===== config.mk =====
export PLATFORM = asap7
export DESIGN_NAME = logic_unit_pipe
export DESIGN_NICKNAME = d
export VERILOG_FILES = /design/src/rtl/logic_unit_pipe.sv
export SDC_FILE = /design/constraint.sdc
export NUM_CORES = 1
export LEC_CHECK = 0
export ABC_AREA = 1
export BUFFER_PORTS_ARGS = -buffer_cell BUFx2_ASAP7_75t_R
export CORE_ASPECT_RATIO = 1.75
export CORE_MARGIN = 2
export CORE_UTILIZATION = 25
export CORNER = TC
export DETAILED_ROUTE_END_ITERATION = 8
export PLACE_DENSITY = 0.41
export RECOVER_POWER = 100
export SYNTH_ARGS = -nofsm -noshare
export SYNTH_HDL_FRONTEND = slang
export SYNTH_SLANG_ARGS = --single-unit
export TNS_END_PERCENT = 1

===== constraint.sdc =====
# times in ps, capacitances in fF
create_clock -name clk -period 300 [get_ports clk]
set_input_delay 15 -clock clk [delete_from_list [all_inputs] [get_ports clk]]
set_output_delay 15 -clock clk [all_outputs]
set_load 0.5 [all_outputs]

===== src/rtl/logic_unit_pipe.sv =====
// rtl/logic_unit_pipe.sv - pipelined bitwise logic unit with elastic valid/ready stages
//
// Computes one of eight bitwise operations on A/B and derives ZERO/ONES/PARITY
// from the result in the same cycle. Result and flags then travel together
// through STAGES elastic register stages.
//
// Ports:
//   clk        in   rising-edge clock
//   reset      in   asynchronous, active-low reset
//   in_valid   in   A/B/OP valid this cycle
//   in_ready   out  unit accepts input this cycle (combinational)
//   A, B       in   N_BITS operands
//   OP         in   3-bit operation select
//   out_valid  out  C/flags valid
//   out_ready  in   consumer accepts output
//   C          out  N_BITS result
//   ZERO       out  C == 0
//   ONES       out  C == all ones
//   PARITY     out  XOR-reduction of C

module logic_unit_pipe #(
    parameter int N_BITS = 8,
    parameter int STAGES = 2
) (
    input  logic              clk,
    input  logic              reset,
    input  logic              in_valid,
    output logic              in_ready,
    input  logic [N_BITS-1:0] A,
    input  logic [N_BITS-1:0] B,
    input  logic [2:0]        OP,
    output logic              out_valid,
    input  logic              out_ready,
    output logic [N_BITS-1:0] C,
    output logic              ZERO,
    output logic              ONES,
    output logic              PARITY
);

    if (N_BITS < 1) begin : g_bad_width
        $error("logic_unit_pipe: N_BITS must be >= 1");
    end

    if (STAGES < 1 || STAGES > 4) begin : g_bad_stages
        $error("logic_unit_pipe: STAGES must be in 1..4");
    end

    localparam logic [2:0] OP_AND  = 3'd0;
    localparam logic [2:0] OP_OR   = 3'd1;
    localparam logic [2:0] OP_XOR  = 3'd2;
    localparam logic [2:0] OP_NAND = 3'd3;
    localparam logic [2:0] OP_NOR  = 3'd4;
    localparam logic [2:0] OP_XNOR = 3'd5;
    localparam logic [2:0] OP_ANDN = 3'd6;
    localparam logic [2:0] OP_PASS = 3'd7;

    // Stage payload layout: {result, zero, ones, parity}
    localparam int W = N_BITS + 3;

    logic [N_BITS-1:0] result;
    logic [W-1:0]      stage_in;

    always_comb begin
        result = '0;
        case (OP)
            OP_AND:  result = A & B;
            OP_OR:   result = A | B;
            OP_XOR:  result = A ^ B;
            OP_NAND: result = ~(A & B);
            OP_NOR:  result = ~(A | B);
            OP_XNOR: result = ~(A ^ B);
            OP_ANDN: result = A & ~B;
            OP_PASS: result = A;
            default: result = '0;
        endcase
    end

    assign stage_in = {result, ~|result, &result, ^result};

    // One generate block per stage. Each stage sees the valid/data of the
    // stage before it (stage 0 sees the unit inputs) and the ready of the
    // stage after it (the last stage sees out_ready). A stage is ready, and
    // therefore loads, whenever it is empty or its successor is ready, so
    // bubbles collapse even while the consumer is stalled.
    for (genvar k = 0; k < STAGES; k++) begin : g_stage
        logic         v_q;
        logic         v_d;
        logic [W-1:0] data_q;
        logic [W-1:0] data_d;
        logic         prev_v;
        logic [W-1:0] prev_data;
        logic         next_rdy;
        logic         rdy;

        if (k == 0) begin : g_src
            assign prev_v    = in_valid;
            assign prev_data = stage_in;
        end else begin : g_src
            assign prev_v    = g_stage[k-1].v_q;
            assign prev_data = g_stage[k-1].data_q;
        end

        if (k == STAGES - 1) begin : g_sink
            assign next_rdy = out_ready;
        end else begin : g_sink
            assign next_rdy = g_stage[k+1].rdy;
        end

        assign rdy = ~v_q | next_rdy;

        always_comb begin
            v_d    = v_q;
            data_d = data_q;
            if (rdy) begin
                v_d = prev_v;
                // Data only moves with a valid item, so an empty stage
                // passing through keeps the last payload it held.
                if (prev_v) begin
                    data_d = prev_data;
                end
            end
        end

        always_ff @(posedge clk or negedge reset) begin
            if (!reset) begin
                v_q    <= 1'b0;
                data_q <= '0;
            end else begin
                v_q    <= v_d;
                data_q <= data_d;
            end
        end
    end

    assign in_ready  = g_stage[0].rdy;
    assign out_valid = g_stage[STAGES-1].v_q;
    assign {C, ZERO, ONES, PARITY} = g_stage[STAGES-1].data_q;

endmodule

==> flow_summary.yaml, run 1 <==
outcome:
  status: "finished clean"
timing:
  finalHoldViolations: 0
  slew_viol_final: 0
  period_needed_ps: 259.4
  fmax_ghz: 3.856
  tightest_slew_ps: 106.1
  skew_ps: 2.391
  setup_viol: 0
  rsz0062_at_grt: "no"
  hold_slack_ps: 1.968
  period_share_pct: 86.46
  final.setup.tns_ps: 0
  maxSlewHeadroom_pct: 66.84
synth:
  synth.most_common_cell: "NOR2x1"
  netlist_top_cells_area: "DFFASRHQNx1 (28%), NOR2x1 (15%), NAND2x1 (11%)"
  synth_top_area_share_pct: 27.72
  avgSynthCellArea_um2: 0.1211
  synth_area_um2: 32.82
  synthArstFlopShare_pct: 100.0
  synth_commonest_cells: "NOR2x1 (56), INVx1 (41), NAND2x1 (40)"
  ys_seq_area_share_pct: 27.72
  ys_ff_latch: 24
  syn_inst: 271
  yosysTopAreaCell: "DFFASRHQNx1"
  yosysWarningCount: 1
  ys.flop_type: "DFFASRHQNx1"
  ys_types: 30
clock_tree:
  post_cts_resized: 0
  cts_num_sinks: 24
  clk_transition_reported_paths_ps: 24
  insertion_delay_ps: 53
  cts_post_setup_buffers_inserted: 0
  htreeDepth: 1
  cts_buffers: 3
  max-clock-path-buffers: 2
  cts_tree: "built"
  root_buffer: "BUFx4"
  hold_buffers: 6
place:
  numPortBuffers: 35
  hpwl_um: 569.8
  gp_congestion: 0.5193
routing:
  drt_wl_total_um: 643
  vias: 2102
  wirelength_m2_um: 219
  m4_length_um: 37
  firstDrtPassIters: 2
  routedWlPerCell_um: 1.426
  drc: 0
  highest_layer: "M5"
  first_iter_violations: 46
  viasPerCell: 4.661
  wl_m3_um: 366
  ant_nets: 0
global_route:
  gr-total-overflow: 0
  grt_pass1_wl_um: 1051
  grt_start_max_net_pins: 25
  track_usage_pct: 3.344
  grt_pass1_vias: 2171
cells_and_area:
  fillCellCount: 692
  num_antenna_cells: 0
  fin_nets: 366
  regArea_um2: 9.098
  multi_input_area_um2: 20.41
  syn_to_final_growth_pct: 22.21
  drive_above_1_share_pct: 26.10
power:
  p_leak_nw: 25.07
  p_per_area_nw_per_um2: 7245
  vdd_drop_max_uv: 1627
  p_total_w: 0.0002906
floorplanning:
  start_util_pct: 25.74
  die_w_um: 12.66
  row_count: 55
  io_pins: 36
  die_area_um2: 242.5
  chipHeight_um: 19.16
  core_um2: 127.5
hold_path:
  hp-start: "out_ready"
  holdPathStages: 4
  min_to: "out_valid"
  hold_path.class: "in -> reg"
setup_path:
  worstPathRequired_ps: 335
  timing.rr.end: "g_stage[0].data_q[1]"
  worstSetupPathType: "in -> reg"
  r2r_cells: 6
  rr_startpoint: "out_valid"
  cp-end-kind: "flop"
  start_kind: "input port"
  path_max_fanout: 6
  rrSetupSlack_ps: 58
  arrival_ps: 295
job:
  cap_violations: 0
==> power breakdown <==
group / internal (W) / switching, W / total [W]
logic: 0.0000638 / 0.0000732 / 0.000137
registers: 0.0000989 / 0.00000905 / 0.000108
clock network: 0.0000183 / 0.0000272 / 0.0000456
==> worst max path at each step <==
stage,from,endpoint,slack [ps]
3_5_place_dp,OP[1],g_stage[0].data_q[0],3
6_report,OP[1],g_stage[0].data_q[0],41
2_1_floorplan,OP[1],g_stage[0].data_q[0],44
5_1_grt,OP[1],g_stage[0].data_q[0],31
3_3_place_gp,OP[1],g_stage[0].data_q[0],3
4_1_cts,out_valid,g_stage[0].data_q[1],51
==> per-stage QoR <==
stage               std cells  util [%]  worst slack (ps)  area, um2
CTS                       451     31.53             51.22      40.20
floorplan                 294         -             44.00      33.83
finish                    451     31.46             40.63      40.11
global placement          442     30.94             2.870      39.45
global route              451     31.46             30.66      40.11
detailed placement        442     30.94             2.508      39.45
==> layout make-up <==
class / instances / share of cell area [%]
multi-input combinational: 194 / 50.89
sequential: 24 / 22.68
timing repair buffer: 52 / 9.924
tap: 110 / 7.997
inverter: 44 / 5.125
tie: 24 / 2.617
clock buffer: 3 / 0.7634
==> critical path: stages <==
cell     delay, ps
BUFx2           29
INVx6           13
NAND2x1         49
NOR2x2          32
NAND2x1         20
NAND3x1         16
NOR2x2          17
XOR2x2          31
XOR2x1          28
XOR2x1          27
OAI21x1         13
==> layer usage <==
layer	vias up	track usage, %
M5	0	1.088
M2	1089	5.497
M1	939	-
M4	18	1.066
M7	-	0
M3	56	8.292
M6	0	0
==> cell families (layout without fill, tap and decap cells) <==
family / count (synthesis) / after routing / synth area share (%)
compound gates: 35 / 35 / 10.48
xor+xnor: 15 / 15 / 7.463
buf+inv: 52 / 99 / 9.773
flops: 24 / 24 / 27.72
other cells: 1 / 24 / 0.1333
simple gates: 144 / 144 / 44.42
==> flip-flops by register name, summed over array words and instances (netlist names) <==
name,flops
g_stage.v_q,1
g_stage.data_q,22
out_valid,1
==> placed cells by master, fill, tap and decap left out, drive strengths merged <==
master / n
INV: 44
NOR3: 10
NAND3: 8
NOR2: 61
DFFASRHQN: 24
OR3: 1
TIEHI: 24
AOI21: 7
XOR2: 12
AND4: 1
XNOR2: 3
NAND2: 42
AND3: 7
AND5: 1
OAI21: 6
OR5: 1
BUF: 55
AND2: 12
AO21: 22
No activity file was read; power rests on OpenSTA's default activity.
==> run 2, diff against run 1 <==
- REMOVE_ABC_BUFFERS: not set -> 1
==> run 2 against run 1 <==
Utilization is 0.14 points higher; sequential power hardly changed; sequential share of layout area is 0.098 points lower; die area stayed put; register-to-register slack better by 17 ps; worst hold slack worse by 0.66 ps; clock-buffer cell count stayed put; critical path type unchanged; clock skew is 0.17 ps lower; sequential cell count stayed put.
==> flow_summary.yaml, run 2 (synthesis gave the netlist of run 1 again) <==
power:
  p_int_w: 0.0001825
  p_leak_nw: 25.27
  p_clk_share_pct: 17.2
  p_total_w: 0.0002964
  p_switching_w: 0.0001138
  p_per_area_nw_per_um2: 7356
  vdd_drop_max_uv: 2000
  switching_share_pct: 38.41
  power_frac_seq_pct: 36.5
  p_comb_share_pct: 46.3
routing:
  ant_nets: 0
  drt_wl_total_um: 634
  viasPerCell: 4.686
  firstDrtPassIters: 3
  routedWlPerCell_um: 1.403
  vias: 2118
  drc: 0
  first_iter_violations: 32
clock_tree:
  root_buffer: "BUFx4"
  cts_post_setup_buffers_inserted: 0
  cts_buffers: 3
  post_cts_resized: 0
  hold_buffers: 7
  insertion_delay_ps: 55
  htreeDepth: 1
  max-clock-path-buffers: 2
  cts_num_sinks: 24
  cts_tree: "built"
  clk_transition_reported_paths_ps: 26
timing:
  final.setup.tns_ps: 0
  period_share_pct: 77.73
  rsz0062_at_grt: "no"
  period_needed_ps: 233.2
  fmax_ghz: 4.288
  finalHoldViolations: 0
  skew_ps: 2.223
  setup_viol: 0
  maxSlewHeadroom_pct: 66.55
  tightest_slew_ps: 107.0
  slew_viol_final: 0
cells_and_area:
  stdcell_area_um2: 40.28
  largest_reg_flops: 22
  largest_register: "g_stage.data_q"
  drive_above_1_share_pct: 26.61
  mostFrequentLayoutCell: "NOR2x1"
  final_cell_mix: "NOR2x1 (56), BUFx2 (44), INVx1 (41), NAND2x1 (40)"
  fillCellCount: 681
  final_cells: 452
  fin_nets: 366
  num_antenna_cells: 0
  utilization_pct: 31.60
  syn_to_final_growth_pct: 22.74
place:
  placed_cells: 441
  hpwl_um: 549.3
  gp_congestion: 0.5205
  numPortBuffers: 35
  postPlaceCellArea_um2: 39.42
setup_path:
  worstSetupPathType: "in -> reg"
  rr_startpoint: "out_valid"
  worstPathRequired_ps: 337
  start_kind: "input port"
  arrival_ps: 270
  cp-end-kind: "flop"
  path_max_fanout: 17
  crit_start: "OP[2]"
floorplanning:
  io_pins: 36
  row_count: 55
  chipHeight_um: 19.16
  start_util_pct: 25.74
  die_w_um: 12.66
  die_area_um2: 242.5
  core_um2: 127.5
global_route:
  grt_pass1_vias: 2105
  grt_start_max_net_pins: 25
  grt_pass1_wl_um: 1037
  track_usage_pct: 3.314
  gr-total-overflow: 0
job:
  cap_violations: 0
outcome:
  status: "finished clean"
hold_path:
  hold_path.class: "in -> async"
## run 2: changes by cell type in the layout (fill, tap and decap cells not counted)
cell and delta:
NAND2x1 -1, BUFx6f +1, INVx3 +1, BUFx2 +1, NAND2x2 +1, BUFx3 -2
## run 2: routing by layer
metal | track usage, % | vias to the layer above | part of all wire, % | wire [um]
M7 | 0 | - | 0 | 0
M6 | 0 | 0 | 0 | 0
M5 | 1.665 | 0 | 5.7 | 36
M4 | 0.6944 | 22 | 4.1 | 26
M3 | 7.815 | 52 | 57 | 363
M2 | 5.732 | 1102 | 33 | 207
M1 | - | 942 | - | -
## run 2: worst paths after layout
| kind | end | slack [ps] | depth (start not counted) |
|---|---|---|---|
| worst max-delay path | g_stage[0].data_q[0] | 67 | 10 |
| worst min-delay path | g_stage[0].v_q | 1 | 3 |
| worst max register to register | g_stage[0].data_q[7] | 75 | 6 |
| worst min register to register | g_stage[0].data_q[3] | 59 | 1 |
| max in group asynchronous | g_stage[1].data_q[5] | 271 | 3 |
| min in group clk | g_stage[0].data_q[1] | 3 | 4 |
## run 2: metrics by stage
step / hold slack [ps] / worst slack, ps
floorplan: -6.163 / 32.30
global placement: 35.86 / 2.863
detailed placement: 35.47 / 0.1658
CTS: 2.709 / 65.36
global route: 3.066 / 54.92
finish: 1.310 / 66.80
## run 2: area by class of cell
| class | instances | area, um2 | share of cell area [%] |
|---|---|---|---|
| repair buffers | 52 | 4.024 | 9.989 |
| flip-flops and latches | 24 | 9.098 | 22.58 |
| multi-input cells | 194 | 20.47 | 50.81 |
| inverters | 44 | 2.056 | 5.103 |
| well taps | 110 | 3.208 | 7.962 |
| tie cells | 24 | 1.050 | 2.606 |
| clock buffers | 3 | 0.3062 | 0.7600 |
| clock inverters | 1 | 0.07290 | 0.1810 |
## run 2: power by group through the flow
stage          Sequential, W  Combinational [W]  Clock [W]
3_5_place_dp        0.000111           0.000139          0
5_1_grt             0.000109           0.000147  0.0000547
2_1_floorplan       0.000110          0.0000982          0
4_1_cts             0.000109           0.000140  0.0000517
3_3_place_gp        0.000111           0.000138          0
6_report            0.000108           0.000137  0.0000510
## run 2: critical path, cell delays in order
cell and delay (ps):
BUFx2 29, BUFx6f 35, NAND2x1 23, AND3x1 29
NOR2x1 14, NAND2x1 23, XOR2x2 32, XOR2x1 27
XOR2x1 26, OAI21x1 12
==> run 3, diff against run 2 <==
- clock period: 300 -> 215 ps (I/O delays scaled with it)
==> run 3 against run 2 <==
Cell count up 6.0%; worst setup slack worse by 61 ps; via count up 5.9%; global-route usage about the same; register-to-register slack worse by 69 ps; worst hold slack better by 11 ps; first-iteration DRC count down 3.1%; power up 47%; critical path depth down 4; critical path type is now reg -> reg; largest power group unchanged.
==> flow_summary.yaml, run 3 (synthesis gave the netlist of run 1 again) <==
place:
  post-place-ws_ps: -66.17
  hpwl_um: 561.3
  gp_congestion: 0.5243
  placed_cells: 462
  numPortBuffers: 35
  postPlaceCellArea_um2: 41.55
routing:
  first_iter_violations: 31
  vias: 2242
  drc: 0
  drt_wl_total_um: 651
  ant_nets: 0
  firstDrtPassIters: 2
  viasPerCell: 4.681
  routedWlPerCell_um: 1.359
timing:
  period_share_pct: 97.47
  maxSlewHeadroom_pct: 67.20
  hold_slack_ps: 12.74
  fmax_ghz: 4.772
  tightest_slew_ps: 104.9
  setup_slack_ps: 5.436
  slew_viol_final: 0
  skew_ps: 3.201
  period_needed_ps: 209.6
  setup_viol: 0
  finalHoldViolations: 0
floorplanning:
  die_w_um: 12.66
  start_util_pct: 25.74
  chipHeight_um: 19.16
  die_area_um2: 242.5
  row_count: 55
  core_um2: 127.5
  io_pins: 36
clock_tree:
  htreeDepth: 1
  cts_buffers: 3
  root_buffer: "BUFx4"
  insertion_delay_ps: 55
  max-clock-path-buffers: 2
  cts_tree: "built"
  cts_num_sinks: 24
  clk_transition_reported_paths_ps: 26
cells_and_area:
  largest_reg_flops: 22
  fin_nets: 393
  multi_input_area_um2: 20.89
  drive_above_1_share_pct: 33.33
  mostFrequentLayoutCell: "NOR2x1"
  fillCellCount: 696
  syn_to_final_growth_pct: 32.96
  largest_register: "g_stage.data_q"
  final_cell_mix: "NOR2x1 (54), BUFx2 (44), INVx1 (40), NAND2x1 (39), BUFx3 (25)"
  num_antenna_cells: 0
  final_cells: 479
  regArea_um2: 9.098
  stdcell_area_um2: 43.64
power:
  p_leak_nw: 29.70
  p_per_area_nw_per_um2: 9952
  p_total_w: 0.0004343
  vdd_drop_max_uv: 2138
global_route:
  track_usage_pct: 3.333
  grt_pass1_wl_um: 1053
  grt_pass1_vias: 2336
  grt_start_max_net_pins: 25
  gr-total-overflow: 0
outcome:
  status: "finished clean"
setup_path:
  path_max_fanout: 4
  cp-end-kind: "flop"
  crit_buf_inv: 0
  path_delay_family: "simple AND/OR/NAND/NOR gates"
  path_common_cell: "AND2x4"
  start_kind: "flop"
  arrival_ps: 249
  path_cells: "NOR2x1 -> AND2x4 -> NOR2x2 -> AND2x4 -> AND4x1 -> AO21x1"
  worstSetupPathType: "reg -> reg"
  cp_slowest_stage_delay_ps: 66
  worstPathRequired_ps: 254
  slowest_stage: "DFFASRHQNx1"
hold_path:
  hold_path.class: "in -> reg"
job:
  cap_violations: 0
-- run 3: changes by cell type in the layout (fill, tap and decap cells not counted), sizes merged --
cell and change:
BUF +27
-- run 3: cell type report --
| type | instances | share of cell area [%] |
|---|---|---|
| clock buffer | 3 | 0.7016 |
| clock inverter | 1 | 0.1671 |
| inverter | 44 | 4.811 |
| multi-input combinational | 194 | 47.88 |
| sequential | 24 | 20.85 |
| tap | 110 | 7.350 |
| tie | 24 | 2.406 |
| timing repair buffer | 79 | 15.84 |
-- run 3: tightest hold or removal path: stages --
cell    delay, ps
BUFx2          13
BUFx2          17
BUFx2          17
INVx1           7
AO21x1         19
-- run 3: worst paths after layout --
| kind | slack (ps) | depth (start not counted) | to | from |
|---|---|---|---|---|
| setup reg to reg | 5 | 6 | g_stage[0].data_q[2] | out_valid |
| hold / removal | 13 | 5 | out_valid | out_ready |
| max in group asynchronous | 175 | 4 | g_stage[0].data_q[2] | reset |
| hold reg to reg | 59 | 1 | g_stage[0].data_q[3] | g_stage[0].data_q[3] |
| min in group asynchronous | 14 | 4 | out_valid | reset |
| setup / recovery | 5 | 6 | g_stage[0].data_q[2] | out_valid |
-- run 3: where the power goes --
| part | switching [W] | internal (W) |
|---|---|---|
| Sequential | 0.0000129 | 0.000138 |
| Combinational | 0.000107 | 0.000106 |
| Clock | 0.0000427 | 0.0000274 |
-- run 3: layer usage --
| metal | GRT usage, % | wire length (um) | vias up |
|---|---|---|---|
| M1 | - | - | 993 |
| M2 | 5.286 | 210 | 1179 |
| M3 | 8.365 | 384 | 47 |
| M4 | 0.5814 | 21 | 23 |
| M5 | 1.665 | 34 | 0 |
| M6 | 0 | 0 | 0 |
| M7 | 0 | 0 | - |
-- run 3: timing repair --
item | 4_1_cts | 5_1_grt
endpoints found under the hold margin | 28 | 0
setup buffers | 0 | 4
hold buffers | 9 | 0
endpoints found under the setup margin | 5 | 8
pin swaps | 0 | 15
gates cloned | 0 | 0
gates resized for setup | 3 | 13
-- run 3: through the flow --
step,util (%),TNS [ps]
6_report,34.23,0
5_1_grt,34.23,-0.4529
4_1_cts,33.47,-1.141
3_5_place_dp,32.59,-229.1
3_3_place_gp,32.59,-218.1
2_1_floorplan,-,-321.4
